$ cat src/rtl/uart_pkg.sv
// Shared types and helpers for the parametrised UART transmitter.
// Data words are zero-padded to MAX_DATA_BITS before the parity helper is applied.
package uart_pkg;

  typedef enum logic [2:0] {
    AGUARDA_DADO,
    GERA_START,
    TRANS_DADO,
    TRANS_PARIDADE,
    GERA_STOP1,
    GERA_STOP2
  } estado_tipo;

  typedef enum logic [1:0] {
    NENHUMA = 2'b00,
    PAR     = 2'b01,
    IMPAR   = 2'b10
  } paridade_t;

  localparam int MAX_DATA_BITS = 9;

  // Mode 2'b11 falls through to "no parity", same as NENHUMA.
  function automatic logic paridade_ativa(input logic [1:0] modo);
    return (modo == PAR) || (modo == IMPAR);
  endfunction

  function automatic logic bit_paridade(input logic [MAX_DATA_BITS-1:0] dado,
                                        input logic [1:0] modo);
    return (modo == IMPAR) ? ~(^dado) : (^dado);
  endfunction

endpackage

$ cat src/rtl/uart_baud_tick.sv
// Bit-period timer: tick marks the last clk cycle of each serial bit.
// limpa holds the count at zero so every new bit period starts clean.
module uart_baud_tick #(
  parameter int CLKS_PER_BIT = 16
) (
  input  logic clk,
  input  logic reset,
  input  logic limpa,
  output logic tick
);

  localparam int CNT_W = (CLKS_PER_BIT > 1) ? $clog2(CLKS_PER_BIT) : 1;
  localparam logic [CNT_W-1:0] ULTIMO = CNT_W'(CLKS_PER_BIT - 1);

  logic [CNT_W-1:0] r_cnt;

  always_ff @(posedge clk or negedge reset) begin
    if (!reset) begin
      r_cnt <= '0;
    end else if (limpa || tick) begin
      r_cnt <= '0;
    end else begin
      r_cnt <= r_cnt + CNT_W'(1);
    end
  end

  assign tick = (r_cnt == ULTIMO);

endmodule

$ cat src/rtl/codificador_uart_param.sv
// UART transmitter with a one-word holding buffer, runtime parity and 1/2 stop bits.
// TX/transmitindo/fim are registered copies of the state decode, one cycle behind the FSM.
module codificador_uart_param
  import uart_pkg::*;
#(
  parameter int DATA_BITS    = 8,
  parameter int CLKS_PER_BIT = 16
) (
  input  logic                 clk,
  input  logic                 reset,
  input  logic [DATA_BITS-1:0] dado,
  input  logic                 dado_valido,
  input  logic [1:0]           paridade_modo,
  input  logic                 stop_1_2,
  output logic                 pronto,
  output logic                 TX,
  output logic                 transmitindo,
  output logic                 fim
);

  localparam int BIT_W = $clog2(DATA_BITS);
  localparam logic [BIT_W-1:0] ULTIMO_BIT = BIT_W'(DATA_BITS - 1);

  estado_tipo r_estado, w_proximo;

  logic [DATA_BITS-1:0] r_buf_dado;
  logic [1:0]           r_buf_modo;
  logic                 r_buf_stop2;
  logic                 r_cheio;

  logic [DATA_BITS-1:0] r_shift;
  logic [BIT_W-1:0]     r_bit;
  logic                 r_par_en;
  logic                 r_par_bit;
  logic                 r_stop2;

  logic r_tx, r_transmitindo, r_fim;
  logic w_tick, w_limpa, w_tx, w_fim_quadro, w_carrega;

  assign w_limpa = (r_estado == AGUARDA_DADO);

  uart_baud_tick #(.CLKS_PER_BIT(CLKS_PER_BIT)) u_baud (
    .clk   (clk),
    .reset (reset),
    .limpa (w_limpa),
    .tick  (w_tick)
  );

  always_ff @(posedge clk or negedge reset) begin
    if (!reset) begin
      r_estado <= AGUARDA_DADO;
    end else begin
      r_estado <= w_proximo;
    end
  end

  // End of frame chains straight into the next start bit when the buffer is full.
  always_comb begin
    w_proximo    = r_estado;
    w_tx         = 1'b1;
    w_fim_quadro = 1'b0;
    case (r_estado)
      AGUARDA_DADO: begin
        if (r_cheio) w_proximo = GERA_START;
      end
      GERA_START: begin
        w_tx = 1'b0;
        if (w_tick) w_proximo = TRANS_DADO;
      end
      TRANS_DADO: begin
        w_tx = r_shift[0];
        if (w_tick && (r_bit == ULTIMO_BIT))
          w_proximo = r_par_en ? TRANS_PARIDADE : GERA_STOP1;
      end
      TRANS_PARIDADE: begin
        w_tx = r_par_bit;
        if (w_tick) w_proximo = GERA_STOP1;
      end
      GERA_STOP1: begin
        if (w_tick) begin
          if (r_stop2) w_proximo = GERA_STOP2;
          else         w_fim_quadro = 1'b1;
        end
      end
      GERA_STOP2: begin
        if (w_tick) w_fim_quadro = 1'b1;
      end
      default: w_proximo = AGUARDA_DADO;
    endcase
    if (w_fim_quadro) w_proximo = r_cheio ? GERA_START : AGUARDA_DADO;
    w_carrega = r_cheio && ((r_estado == AGUARDA_DADO) || w_fim_quadro);
  end

  always_ff @(posedge clk or negedge reset) begin
    if (!reset) begin
      r_buf_dado  <= '0;
      r_buf_modo  <= '0;
      r_buf_stop2 <= 1'b0;
      r_cheio     <= 1'b0;
      r_shift     <= '0;
      r_bit       <= '0;
      r_par_en    <= 1'b0;
      r_par_bit   <= 1'b0;
      r_stop2     <= 1'b0;
    end else begin
      if (w_carrega) begin
        r_cheio <= 1'b0;
      end else if (dado_valido && pronto) begin
        r_buf_dado  <= dado;
        r_buf_modo  <= paridade_modo;
        r_buf_stop2 <= stop_1_2;
        r_cheio     <= 1'b1;
      end
      if (w_carrega) begin
        r_shift   <= r_buf_dado;
        r_bit     <= '0;
        r_par_en  <= paridade_ativa(r_buf_modo);
        r_par_bit <= bit_paridade(MAX_DATA_BITS'(r_buf_dado), r_buf_modo);
        r_stop2   <= r_buf_stop2;
      end else if ((r_estado == TRANS_DADO) && w_tick && (r_bit != ULTIMO_BIT)) begin
        r_shift <= r_shift >> 1;
        r_bit   <= r_bit + BIT_W'(1);
      end
    end
  end

  always_ff @(posedge clk or negedge reset) begin
    if (!reset) begin
      r_tx           <= 1'b1;
      r_transmitindo <= 1'b0;
      r_fim          <= 1'b0;
    end else begin
      r_tx           <= w_tx;
      r_transmitindo <= (r_estado != AGUARDA_DADO);
      r_fim          <= w_fim_quadro;
    end
  end

  assign pronto       = !r_cheio;
  assign TX           = r_tx;
  assign transmitindo = r_transmitindo;
  assign fim          = r_fim;

endmodule

$ cat config.mk
export PLATFORM = asap7
export DESIGN_NAME = codificador_uart_param
export DESIGN_NICKNAME = d
export VERILOG_FILES = /design/src/rtl/uart_pkg.sv /design/src/rtl/uart_baud_tick.sv /design/src/rtl/codificador_uart_param.sv
export SDC_FILE = /design/constraint.sdc
export NUM_CORES = 1
export LEC_CHECK = 0
export BUFFER_PORTS_ARGS = -buffer_cell BUFx2_ASAP7_75t_R
export CAP_MARGIN = 20
export CORE_ASPECT_RATIO = 0.9
export CORE_MARGIN = 1
export CORE_UTILIZATION = 40
export CORNER = WC
export DETAILED_ROUTE_END_ITERATION = 7
export SYNTH_ARGS = -nofsm -noshare
export SYNTH_HDL_FRONTEND = slang
export SYNTH_SLANG_ARGS = --single-unit
$ cat constraint.sdc
# times in ps, capacitances in fF
create_clock -name clk -period 830 [get_ports clk]
set_input_delay 124.5 -clock clk [delete_from_list [all_inputs] [get_ports clk]]
set_output_delay 124.5 -clock clk [all_outputs]
set_load 0.5 [all_outputs]
# [After elaboration in Yosys (flattened, before gate mapping)]
# Cells that the tools add are included.
[classes] add_sub_neg=2 mul=0 div_mod_pow=0 magnitude_cmp=0 eq_ne=17 n_shift=0 mux=23 bitwise_logic=2 n_reduce_logical=16
[op_table] operator="$mux W3" n=10
[op_table] operator="$pmux W3 S6" n=1
[op_table] operator="$mux W8" n=2
[op_table] operator="$ne A3 B3 Y1 const B" n=4
[op_table] operator="$eq A3 B3 Y1 const B" n=3
[op_table] operator="$ne A3 B2 Y1 const B" n=3
[op_table] operator="$reduce_xor A9 Y1" n=1
[op_table] operator="$mux W1" n=7
[op_table] operator="$reduce_and A7 Y1" n=1
[op_table] operator="$eq A3 B2 Y1 const B" n=2
[op_table] operator="$logic_and A1 B1 Y1" n=5
[op_table] operator="$add A4 B1 Y4 const B" n=1
[op_table] operator="$eq A4 B4 Y1 const B" n=1
[op_table] operator="$mux W4" n=1
[op_table] operator="$reduce_bool A2 Y1" n=2
[op_table] operator="$add A3 B1 Y3 const B" n=1
[op_table] operator="$eq A3 B1 Y1 const B" n=1
[op_table] operator="$logic_not A3 Y1" n=1
[op_table] operator="$logic_or A1 B1 Y1" n=3
[op_table] operator="$pmux W1 S3" n=1
[op_table] operator="$reduce_bool A3 Y1" n=1
[op_table] operator="$eq A2 B1 Y1 const B" n=1
[op_table] operator="$eq A2 B2 Y1 const B" n=1
[op_table] operator="$ne A2 B2 Y1 const B" n=1
[op_table] operator="4 further kinds" n=5
[totals] reg_bits=36 latchBits=0 mem_bits_rw=0 rom_bits=0 inputBits=14 out_inout_bits=4 word_cells=74 n_memories=0

# [Depth between registers and ports, before layout]
# Gate-level depths: netlist of the first run.
[logic_depth] depth_word=7 depth_mapped=6 mapped_depth_nobuf=5

# [By module]
# From an unflattened synthesis of the first run, not the netlist that was laid out.
[hier_totals] cells_unflattened=187 area_unflattened_um2=28.766
[by_module_without_submodules] mod="codificador_uart_param" n_inst=1 cells_each=169 area_each_um2=25.719 seq_area_each_um2=12.131
[by_module_without_submodules] mod="uart_baud_tick" n_inst=1 cells_each=18 area_each_um2=3.047 seq_area_each_um2=1.516

# [Least setup slack after synthesis of the first run]
# Ideal clock, no wire load.
[synth_timing] path_kind="register to register" start="reg u_baud.r_cnt[0]" end="reg r_par_bit" setup_time_ps=34.1 arrival_time_ps=371.6 required_time_ps=795.9 slack_ps=424.4 path_stages_with_launch=7 n_path_buf=1 synth_period_minus_slack_ps=405.6 path_cell_list="DFFASRHQNx1 OR4x2 AOI211x1 OAI21x1 BUFx4f NAND2x1 OA21x2"
[synth_between] elab_chain_len=5 word_cells_on_any_way=6 cone_classes="1 x eq/ne; 3 x mux; 2 x reduce/logical"
[synth_rtl] item="start: declaration" line="uart_baud_tick.sv:15" text="logic [CNT_W-1:0] r_cnt;"
[synth_rtl] item="start signal: assignment" line="uart_baud_tick.sv:23" text="r_cnt <= r_cnt + CNT_W'(1);"
[synth_rtl] item="$eq A4 B4 Y1 *" line="uart_baud_tick.sv:27" text="assign tick = (r_cnt == ULTIMO);"
[synth_rtl] item="$mux W1 (on tied branches)" line="codificador_uart_param.sv:86, codificador_uart_param.sv:80"
[synth_rtl] item="$pmux W1 S2 *" line="codificador_uart_param.sv:62" text="case (r_estado)"
[synth_rtl] item="$logic_or A1 B1 Y1 *" line="codificador_uart_param.sv:91" text="w_carrega = r_cheio && ((r_estado == AGUARDA_DADO) || w_fim_quadro);"
[synth_rtl] item="$logic_and A1 B1 Y1 *" line="codificador_uart_param.sv:91"
[synth_rtl] item="end signal: assignment" line="codificador_uart_param.sv:118" text="r_par_bit <= bit_paridade(MAX_DATA_BITS'(r_buf_dado), r_buf_modo);"
[synth_rtl] item="end: declaration" line="codificador_uart_param.sv:34" text="logic r_par_bit;"
# Every way passes the cells marked *; elsewhere a longest branch is shown, timed or not.
# A chain may end at the register's enable or synchronous reset.

# [Worst setup path in the final report of the first run]
[layout_timing] start="reg u_baud.r_cnt[0]" end="reg r_bit[0]"
[layout_between] elab_chain_len=6 word_cells_on_any_way=10 cone_classes="1 x eq/ne; 4 x mux; 5 x reduce/logical"
[layout_rtl] item="$eq A4 B4 Y1 *" line="uart_baud_tick.sv:27"
[layout_rtl] item="$mux W1 (on tied branches)" line="codificador_uart_param.sv:86, codificador_uart_param.sv:80"
[layout_rtl] item="$pmux W1 S2" line="codificador_uart_param.sv:62"
[layout_rtl] item="$logic_or A1 B1 Y1" line="codificador_uart_param.sv:91"
[layout_rtl] item="$logic_and A1 B1 Y1" line="codificador_uart_param.sv:91"
[layout_rtl] item="$mux W3 / $reduce_bool A2 Y1 (equally long branches)"
[layout_rtl] item="end signal: assignment" line="codificador_uart_param.sv:122" text="r_bit <= r_bit + BIT_W'(1);"
[layout_rtl] item="end: declaration" line="codificador_uart_param.sv:32" text="logic [BIT_W-1:0] r_bit;"
# Marks and branches as above.

==> out/results.ini, run 1 <==
[final_layout]
drive_gt1_frac = 0.330
final_nets = 237
postLayoutCoreUtil = 0.478
area.growth.synth_to_final_pct = 16.6
diodes = 0
filler_cell_count = 334

[yosys]
synthCells = 168
synth_area_leaders = DFFASRHQNx1 52%, OA21x2 6.9%, NAND2x1 6.3%
ys_seq_area_frac = 0.516
async_reset_ff_frac = 1.00
synth.top_cell.area_share = 0.516
yosys.area.top_type = DFFASRHQNx1
ys.flop_type = DFFASRHQNx1
synth_common_cells = 36 x DFFASRHQNx1, 20 x INVx1, 19 x NAND2x1, 18 x OA21x2
syn_area_per_cell_um2 = 0.157
ys_warn_count = 1
ys_ff_latch = 36
ys_types = 27
syn_area_um2 = 26.4
yosysMostFrequentCell = DFFASRHQNx1

[worst_setup_path]
end_kind = flop
critPathRequiredTime_ps = 877
cp_data_arrival_time_ps = 480
start_kind = flop
worstPathMaxFanout = 10
cp_top_family = simple AND/OR/NAND/NOR gates
critical_path_buf_inv_count = 0
cp_cell_sequence = OR4x2 > OR3x2 > NOR2x2 > XNOR2x2 > AND2x2
critical_path_class = reg2reg
max_stage_delay_ps = 124
cpMaxStageDelayCell = DFFASRHQNx1

[global_routing]
grt_max_degree = 27
grt_pass1_vias = 1473
overflow = 0
grt.total_usage = 0.0506
grt_first_pass_wirelength_um = 682

[sta]
slew_headroom = 0.154
rsz0062_at_grt = false
worstMarginPinSlew_ps = 271
setup_violations = 0
fin_skew_ps = 7.18
worst_slack_ps = 396
setup-tns-final_ps = 0
timing.final.hold_violations = 0
max_freq_mhz = 2310
min_period_ps = 434
whs_ps = 44.3
period_share = 0.523
drv_slew = 0

[cts]
cts_hold_buf = 0
cts_root_buf = BUFx2
clockBufferDepth = 2
cts_tree = done
h-tree-depth = 2
path_clk_slew_ps = 46
cts_made_buffers = 5
clock_latency_ps = 74
cts_setup_buffers = 0
cts_num_sinks = 36
postCtsResizedCells = 0

[placement]
dp_slack_ps = 401
dp.final_hpwl_um = 294
portBuffers = 17
routabilityCongestion = 0.508

[drt]
ant_nets = 0
detail_route.first_pass.iterations = 2
wl_m4_um = 29
route.m3.wl_um = 179
m2Wirelength_um = 167
via_per_inst = 5.90
wl_per_cell_um = 1.39
wl_um = 385
num_vias = 1633
drc = 0
drt-initial-drc-count = 33

[die]
dieHeight_um = 9.71
initial_core_util = 0.410
ioPinCount = 18
rows = 28
die_w_um = 10.6
core_um2 = 64.5
dieArea_um2 = 103

[power_and_ir_drop]
ir_drop_uv = 1120
p_leak_nw = 252
p_per_area_nw_per_um2 = 6320

[job]
drv_cap = 0

[hold_path]
hp-class = in2async

[outcome]
status = finished, final reports clean

cell families after synthesis:
group                  count (synthesis)  synth area share
AO/OA/AOI/OAI                         44             0.190
XOR/XNOR                              11            0.0667
flip-flops                            36             0.516
AND/OR/NAND/NOR                       51             0.176
other                                  1           0.00165
buffers and inverters                 25            0.0502
cells in the final DEF (no fill, tap or decap), types with 2 or more instances in the layout:
cell type     n
NOR2x1        9
OR4x2         2
AND3x1        4
OA21x2       18
TIEHIx1      36
AND2x2        7
AOI21x1       2
AO221x1       2
AO21x1        7
NOR2x2        2
XNOR2x2       9
OA211x2       3
BUFx2        23
OAI21x1       5
INVx1        20
AO221x2       5
XOR2x2        2
DFFASRHQNx1  36
NAND2x1      19
OR3x1         6
worst paths after layout:
path,start,to,slack [ps],cells after the start
setup / recovery,u_baud.r_cnt[0]$_DFF_PN0_,r_bit[0]$_DFFE_PN0P_,396,5
hold / removal,reset,r_estado[0]$_DFFE_PN0P_,44,1
setup reg to reg,u_baud.r_cnt[0]$_DFF_PN0_,r_bit[0]$_DFFE_PN0P_,396,5
hold reg to reg,r_stop2$_DFFE_PN0P_,r_stop2$_DFFE_PN0P_,82,1
max in group asynchronous,reset,r_shift[1]$_DFFE_PN0P_,637,2
min in group clk,dado[1],r_buf_dado[1]$_DFFE_PN0P_,77,2
through the flow:
stage	instances	power [mW]	cell area [um2]
5_1_grt	277	0.203	30.8
6_report	277	0.195	30.8
3_5_place_dp	272	0.180	30.5
3_3_place_gp	272	0.180	30.5
4_1_cts	277	0.196	30.8
2_1_floorplan	203	0.171	28.0
cell type report:
| class | instances | area, um2 | share of cell area |
|---|---|---|---|
| tap | 56 | 1.63 | 0.0530 |
| multi-input combinational | 106 | 11.4 | 0.371 |
| timing repair buffer | 18 | 1.31 | 0.0426 |
| sequential | 36 | 13.6 | 0.443 |
| tie | 36 | 1.57 | 0.0511 |
| clock buffer | 5 | 0.365 | 0.0118 |
| inverter | 20 | 0.875 | 0.0284 |
metal layers:
layer | global-route usage | share of wire
M5 | 0.0149 | 0.023
M3 | 0.0907 | 0.46
M4 | 0.0246 | 0.075
M2 | 0.120 | 0.43
M7 | 0 | 0
M6 | 0 | 0
power by group:
part	switching, mW	internal [mW]	total, mW	leakage, nW
logic	0.0376	0.0587	0.0964	159
registers	0.0170	0.0652	0.0823	87.8
clock network	0.0114	0.00486	0.0163	4.71
registers in the layout (all words and copies together), names as in the netlist, 2 cells and up:
name          count
r_shift           8
r_estado          3
r_bit             3
r_buf_dado        8
r_buf_modo        2
u_baud.r_cnt      4
worst reg2reg max path, stage by stage (launching register included):
cell	delay [ps]
DFFASRHQNx1	124
OR4x2	93
OR3x2	73
NOR2x2	41
XNOR2x2	47
AND2x2	29
Note: power is estimated with default switching activity, not from simulation.
==> run 2, diff against run 1 <==
--- a/config.mk
+++ b/config.mk
@@ -5,6 +5,7 @@
 export SDC_FILE = /design/constraint.sdc
 export NUM_CORES = 1
 export LEC_CHECK = 0
+export ABC_AREA = 1
 export BUFFER_PORTS_ARGS = -buffer_cell BUFx2_ASAP7_75t_R
 export CAP_MARGIN = 20
 export CORE_ASPECT_RATIO = 0.9
==> constraint.sdc (replaced) <==
# times in ps, capacitances in fF
create_clock -name clk -period 390 [get_ports clk]
set_input_delay 58.5 -clock clk [delete_from_list [all_inputs] [get_ports clk]]
set_output_delay 58.5 -clock clk [all_outputs]
set_load 0.5 [all_outputs]
==> run 2 against run 1 <==
Sequential share of layout area fell by 7.1 points. Flip-flop and latch count did not move. Synthesized area rose by 12%. Largest cell class is now multi-input combinational cells. Highest routed layer unchanged.
==> out/results.ini, run 2 <==
[outcome]
status = finished, final reports clean  ; unchanged

[sta]
worstMarginPinSlew_ps = 146  ; was 271 ps
fin_skew_ps = 8.29  ; was 7.18 ps
timing.final.hold_violations = 0  ; unchanged
slew_headroom = 0.544  ; was 0.154
setup_violations = 0  ; unchanged
setup-tns-final_ps = 0  ; unchanged
min_period_ps = 380  ; was 434 ps
max_freq_mhz = 2630  ; was 2310 MHz
rsz0062_at_grt = true  ; was false
drv_slew = 0  ; unchanged
period_share = 0.975  ; was 0.523
worst_slack_ps = 9.79  ; was 396 ps

[power_and_ir_drop]
p_per_area_nw_per_um2 = 5850  ; was 6320 nW/um2
ir_drop_uv = 1700  ; was 1120 uV
p_leak_nw = 393  ; was 252 nW

[yosys]
yosysMostFrequentCell = INVx1  ; was DFFASRHQNx1
ys_warn_count = 1  ; unchanged
ys_ff_latch = 36  ; unchanged
synth.top_cell.area_share = 0.460  ; was 0.516
ys.flop_type = DFFASRHQNx1  ; unchanged
synth_area_leaders = DFFASRHQNx1 46%, NAND2x1 11%, INVx1 5.6%  ; was DFFASRHQNx1 52%, OA21x2 6.9%, NAND2x1 6.3%
synthCells = 213  ; was 168
yosys.area.top_type = DFFASRHQNx1  ; unchanged
ys_seq_area_frac = 0.460  ; was 0.516
syn_area_per_cell_um2 = 0.139  ; was 0.157 um2
synth_common_cells = 38 x INVx1, 37 x NAND2x1, 36 x DFFASRHQNx1, 18 x AND3x1, 15 x AO21x1  ; was 36 x DFFASRHQNx1, 20 x INVx1, 19 x NAND2x1, 18 x OA21x2
async_reset_ff_frac = 1.00  ; unchanged
ys_types = 26  ; was 27
syn_area_um2 = 29.7  ; was 26.4 um2

[worst_setup_path]
end_kind = flop  ; unchanged
worstPathMaxFanout = 10  ; unchanged
critPathRequiredTime_ps = 443  ; was 877 ps
start_kind = flop  ; unchanged
cp_data_arrival_time_ps = 433  ; was 480 ps
critical_path_class = reg2reg  ; unchanged

[die]
core_um2 = 70.6  ; was 64.5 um2
die_w_um = 11.1  ; was 10.6 um
dieArea_um2 = 113  ; was 103 um2
initial_core_util = 0.420  ; was 0.410
rows = 29  ; was 28
dieHeight_um = 10.2  ; was 9.71 um
ioPinCount = 18  ; unchanged

[global_routing]
grt_pass1_vias = 1835  ; was 1,473
overflow = 0  ; unchanged
grt_max_degree = 21  ; was 27
grt_first_pass_wirelength_um = 845  ; was 682 um
grt.total_usage = 0.0590  ; was 0.0506

[cts]
cts_tree = done  ; unchanged
cts_num_sinks = 36  ; unchanged
h-tree-depth = 2  ; unchanged
cts_root_buf = BUFx2  ; unchanged
clockBufferDepth = 2  ; unchanged
clock_latency_ps = 78  ; was 74 ps
cts_made_buffers = 5  ; unchanged
path_clk_slew_ps = 53  ; was 46 ps

[job]
drv_cap = 0  ; unchanged

[drt]
drt-initial-drc-count = 32  ; was 33
m2Wirelength_um = 233  ; was 167 um
wl_per_cell_um = 1.45  ; was 1.39 um
num_vias = 2017  ; was 1,633
drc = 0  ; unchanged
detail_route.first_pass.iterations = 4  ; was 2
ant_nets = 0  ; unchanged
wl_m4_um = 31  ; was 29 um
via_per_inst = 5.75  ; was 5.90
wl_um = 508  ; was 385 um
route.m3.wl_um = 227  ; was 179 um

[final_layout]
final_nets = 306  ; was 237
reg.largest.list = r_buf_dado x8, r_shift x8, u_baud.r_cnt x4  ; unchanged
final_cell_mix = 38 x INVx1, 37 x BUFx2, 36 x DFFASRHQNx1, 36 x TIEHIx1, 35 x NAND2x1  ; was 36 x DFFASRHQNx1, 36 x TIEHIx1, 23 x BUFx2
final_common_cell = INVx1
drive_gt1_frac = 0.253  ; was 0.330
diodes = 0  ; unchanged
area.growth.synth_to_final_pct = 23.6  ; was 16.6%

[placement]
dp_slack_ps = 0.770  ; was 401 ps
portBuffers = 17  ; unchanged
routabilityCongestion = 0.553  ; was 0.508
dp.final_hpwl_um = 381  ; was 294 um

[hold_path]
hp-class = in2async  ; unchanged

run 2: cell types whose count changed in the layout (fill, tap and decap cells not counted), sizes merged, moves of 7 or more:
cell	delta
AND3	+16
OA21	-16
INV	+22
AO21	+8
XNOR2	-7
BUF	+26
AOI22	+8
NAND2	+20
run 2: path summary, 6_finish.rpt:
check | slack, ps | depth (start not counted) | from | end
worst max-delay path | 10 | 7 | r_estado[0]$_DFFE_PN0P_ | r_shift[6]$_DFFE_PN0P_
worst min-delay path | 8 | 2 | reset | r_bit[0]$_DFFE_PN0P_
worst max register to register | 10 | 7 | r_estado[0]$_DFFE_PN0P_ | r_shift[6]$_DFFE_PN0P_
worst min register to register | 87 | 1 | r_par_en$_DFFE_PN0P_ | r_par_en$_DFFE_PN0P_
max in group asynchronous | 261 | 3 | reset | r_buf_stop2$_DFFE_PN0P_
min in group clk | 18 | 3 | dado[7] | r_buf_dado[7]$_DFFE_PN0P_
run 2: stage by stage:
| stage | hold WS [ps] | area (um2) | instances | power (mW) | utilization |
|---|---|---|---|---|---|
| floorplan | 15.7 | 31.2 | 248 | 0.151 | - |
| global route | 6.05 | 36.7 | 351 | 0.225 | 0.520 |
| global placement | 84.8 | 35.3 | 338 | 0.162 | 0.500 |
| CTS | 7.82 | 36.3 | 348 | 0.216 | 0.515 |
| finish | 7.64 | 36.7 | 351 | 0.214 | 0.520 |
| detailed placement | 84.9 | 35.3 | 338 | 0.163 | 0.500 |
run 2: area by class of cell:
cell class | count | area, um2
fillers | 395 | 33.9
repair buffers | 42 | 3.38
flip-flops and latches | 36 | 13.6
inverters | 41 | 1.85
clock buffers | 7 | 0.714
tie cells | 36 | 1.57
clock inverters | 1 | 0.0729
well taps | 58 | 1.69
multi-input cells | 130 | 13.7
run 2: per-layer routing:
metal | track usage | vias up | part of all wire
M1 | - | 794 | -
M5 | 0.0165 | 0 | 0.031
M7 | 0 | - | 0
M3 | 0.109 | 77 | 0.45
M4 | 0.0189 | 15 | 0.061
M6 | 0 | 0 | 0
M2 | 0.144 | 1131 | 0.46
run 2: power breakdown:
group	leakage, nW	switching, mW	internal, mW
Combinational	305	0.0462	0.0361
Clock	12.4	0.0290	0.0246
Sequential	75.0	0.00734	0.0708
Total	393	0.0826	0.132
run 2: timing repair:
action	CTS	global route
gates resized for setup	2	4
hold buffers	1	0
endpoints found under the hold margin	15	0
setup buffers	1	3
endpoints found under the setup margin	8	15
pin swaps	3	4
run 2: logic make-up (layout without fill, tap and decap cells):
logic type,Yosys count,in the layout,share of synthesized area
buffers and inverters,46,91,0.0796
flip-flops,36,36,0.460
AND/OR/NAND/NOR,78,78,0.250
other,1,36,0.00147
XOR/XNOR,6,6,0.0324
AO/OA/AOI/OAI,46,46,0.177
run 2: worst max-delay path: stages, from the launching register on:
cell         delay, ps
DFFASRHQNx1        127
BUFx3               45
AOI21x1             25
NAND2x2             18
AOI21x1             43
BUFx6f              52
AOI22x1             22
NAND2x1             21
==> run 3, diff against run 2 <==
--- a/config.mk
+++ b/config.mk
@@ -8,11 +8,14 @@
 export ABC_AREA = 1
 export BUFFER_PORTS_ARGS = -buffer_cell BUFx2_ASAP7_75t_R
 export CAP_MARGIN = 20
+export CELL_PAD_IN_SITES_DETAIL_PLACEMENT = 1
+export CELL_PAD_IN_SITES_GLOBAL_PLACEMENT = 1
 export CORE_ASPECT_RATIO = 0.9
 export CORE_MARGIN = 1
-export CORE_UTILIZATION = 40
+export CORE_UTILIZATION = 44
 export CORNER = WC
 export DETAILED_ROUTE_END_ITERATION = 7
+export PLACE_DENSITY_LB_ADDON = 0.1
 export SYNTH_ARGS = -nofsm -noshare
 export SYNTH_HDL_FRONTEND = slang
 export SYNTH_SLANG_ARGS = --single-unit
==> run 3 against run 2 <==
Combinational power barely moved. Setup slack got worse by 11 ps. Worst hold slack better by 1.7 ps. Sequential power hardly changed. Cell area grew 0.16%. The flow now finishes with violations (setup timing). First-iteration DRC count rose by 19%. Final cell count up 0.85%. Maximum frequency fell by 2.7%. Flip-flop and latch count unchanged.
==> out/results.ini, run 3 (synthesized netlist as in run 2, its figures left out) <==
[worst_setup_path]
cp_top_family = flip-flops  ; unchanged
cp_cell_sequence = NAND2x2 > AOI21x1 > NAND2x2 > AOI21x1 > BUFx3 > INVx1 > AND3x1  ; was BUFx3 > AOI21x1 > NAND2x2 > AOI21x1 > BUFx6f > AOI22x1 > NAND2x1
ff2ff_path_depth = 7  ; unchanged
reg2reg_slack_ps = -0.8  ; was 10 ps
cpMaxStageDelayCell = DFFASRHQNx1  ; unchanged
critical_path_class = reg2reg  ; unchanged
max_stage_delay_ps = 138  ; was 127 ps
critical_path_buf_inv_count = 2  ; unchanged
r2r-start = r_estado[1]$_DFFE_PN0P_  ; was r_estado[0]$_DFFE_PN0P_
cp_data_arrival_time_ps = 442  ; was 433 ps
critPathRequiredTime_ps = 441  ; was 443 ps
start_kind = flop  ; unchanged
worstPathMaxFanout = 7  ; was 10
end_kind = flop  ; unchanged
timing.rr.end = r_bit[0]$_DFFE_PN0P_  ; was r_shift[6]$_DFFE_PN0P_

[placement]
routabilityCongestion = 0.517  ; was 0.553
post_dp_cell_area_um2 = 35.0  ; was 35.3 um2
dp.final_hpwl_um = 417  ; was 381 um
portBuffers = 17  ; unchanged

[drt]
detail_route.first_pass.iterations = 2  ; was 4
drc = 0  ; unchanged
drt-initial-drc-count = 38  ; was 32
wl_per_cell_um = 1.52  ; was 1.45 um
ant_nets = 0  ; unchanged
num_vias = 2022  ; was 2,017
via_per_inst = 5.71  ; was 5.75
wl_um = 538  ; was 508 um

[cts]
path_clk_slew_ps = 48  ; was 53 ps
h-tree-depth = 2  ; unchanged
cts_num_sinks = 36  ; unchanged
cts_made_buffers = 5  ; unchanged
cts_root_buf = BUFx2  ; unchanged
cts_tree = done  ; unchanged
clock_latency_ps = 77  ; was 78 ps
clockBufferDepth = 2  ; unchanged

[die]
die_w_um = 10.7  ; was 11.1 um
core_um2 = 64.9  ; was 70.6 um2
rows = 28  ; was 29
initial_core_util = 0.457  ; was 0.420
dieHeight_um = 9.79  ; was 10.2 um
ioPinCount = 18  ; unchanged
dieArea_um2 = 104  ; was 113 um2

[power_and_ir_drop]
power_frac_seq = 0.377  ; was 0.365
p_clk_frac = 0.225  ; was 0.250
p_per_area_nw_per_um2 = 5640  ; was 5850 nW/um2
p_sw_uw = 79.4  ; was 82.6 uW
intPower_uw = 127  ; was 132 uW
p_leak_nw = 394  ; was 393 nW
ir_drop_uv = 1480  ; was 1700 uV
switching_share = 0.383  ; was 0.385
combinationalPowerShare = 0.398  ; was 0.385

[final_layout]
area.growth.synth_to_final_pct = 23.8  ; was 23.6%
final_cell_mix = 45 x BUFx2, 38 x INVx1, 36 x DFFASRHQNx1, 36 x TIEHIx1, 36 x NAND2x1  ; was 38 x INVx1, 37 x BUFx2, 36 x DFFASRHQNx1, 36 x TIEHIx1, 35 x NAND2x1
drive_gt1_frac = 0.265  ; was 0.253
diodes = 0  ; unchanged
filler_cell_count = 492  ; was 395
final_common_cell = BUFx2  ; was INVx1
multi_input_area_um2 = 13.7  ; about the same
final_cell_area_um2 = 36.7  ; about the same
postLayoutCoreUtil = 0.566  ; was 0.520
reg.largest.list = r_buf_dado x8, r_shift x8, u_baud.r_cnt x4  ; unchanged
final_nets = 312  ; was 306
final-seq-area_um2 = 13.6  ; unchanged

[sta]
fin_skew_ps = 8.13  ; was 8.29 ps
drv_slew = 0  ; unchanged
worstMarginPinSlew_ps = 143  ; was 146 ps
timing.final.hold_violations = 0  ; unchanged
min_period_ps = 391  ; was 380 ps
period_share = 1.00  ; was 0.975
max_freq_mhz = 2560  ; was 2630 MHz
worst_slack_ps = -0.825  ; was 9.79 ps
rsz0062_at_grt = true  ; unchanged
slew_headroom = 0.555  ; was 0.544
setup_violations = 1  ; was 0

[outcome]
violations = setup timing
status = finished with violations  ; was finished, final reports clean

[global_routing]
grt_first_pass_wirelength_um = 906  ; was 845 um
grt_pass1_vias = 1923  ; was 1,835
grt.total_usage = 0.0683  ; was 0.0590
overflow = 0  ; unchanged
grt_max_degree = 20  ; was 21

[hold_path]
hp-class = in2async  ; unchanged

[job]
drv_cap = 0  ; unchanged

-- run 3: changes by cell type in the layout (fill, tap and decap cells not counted), sizes merged --
cell | previous run | this run
INV | 42 | 41
BUF | 49 | 55
-- run 3: repair_timing --
action,in CTS,in global routing
resized for setup,1,3
pin swaps,2,2
hold buffers,1,0
endpoints found under the hold margin,16,0
setup buffers,6,5
endpoints found under the setup margin,13,16
-- run 3: per-layer routing --
| metal | track usage | up-vias | wire, um |
|---|---|---|---|
| M1 | - | 805 | - |
| M2 | 0.163 | 1136 | 228 |
| M3 | 0.130 | 62 | 259 |
| M4 | 0.0236 | 19 | 34 |
| M5 | 0.0203 | 0 | 15 |
| M6 | 0 | 0 | 0 |
| M7 | 0 | - | 0 |
-- run 3: power by group through the flow --
| stage | sequential (mW) | combinational (mW) | clock (mW) |
|---|---|---|---|
| floorplan | 0.0796 | 0.0710 | 0 |
| global placement | 0.0803 | 0.0816 | 0 |
| detailed placement | 0.0806 | 0.0821 | 0 |
| CTS | 0.0786 | 0.0826 | 0.0481 |
| global route | 0.0789 | 0.0878 | 0.0502 |
| finish | 0.0781 | 0.0824 | 0.0466 |
-- run 3: final cells by class --
class / count / share of cell area
Multi-Input combinational cell: 130 / 0.373
Sequential cell: 36 / 0.371
Timing Repair Buffer: 48 / 0.100
Inverter: 41 / 0.0504
Tap cell: 56 / 0.0444
Tie cell: 36 / 0.0429
Clock buffer: 7 / 0.0175
-- run 3: stage by stage --
step,setup TNS (ps),setup slack [ps],instances,hold slack (ps),total power [mW]
2_1_floorplan,-391,-40.2,248,15.7,0.151
4_1_cts,-13.1,-3.90,349,7.90,0.209
5_1_grt,-118,-13.9,354,6.15,0.217
3_3_place_gp,-29.6,-4.59,335,82.4,0.162
3_5_place_dp,-89.2,-11.4,335,83.4,0.163
6_report,-0.825,-0.825,354,9.34,0.207
-- run 3: worst max-delay path by stage --
stage,start,endpoint,depth (start not counted)
2_1_floorplan,r_estado[2]$_DFFE_PN0P_,r_shift[5]$_DFFE_PN0P_,8
3_3_place_gp,r_estado[2]$_DFFE_PN0P_,r_shift[6]$_DFFE_PN0P_,7
4_1_cts,r_estado[1]$_DFFE_PN0P_,r_bit[0]$_DFFE_PN0P_,7
5_1_grt,r_estado[2]$_DFFE_PN0P_,r_shift[1]$_DFFE_PN0P_,9
6_report,r_estado[1]$_DFFE_PN0P_,r_bit[0]$_DFFE_PN0P_,7
3_5_place_dp,r_estado[2]$_DFFE_PN0P_,r_shift[4]$_DFFE_PN0P_,7
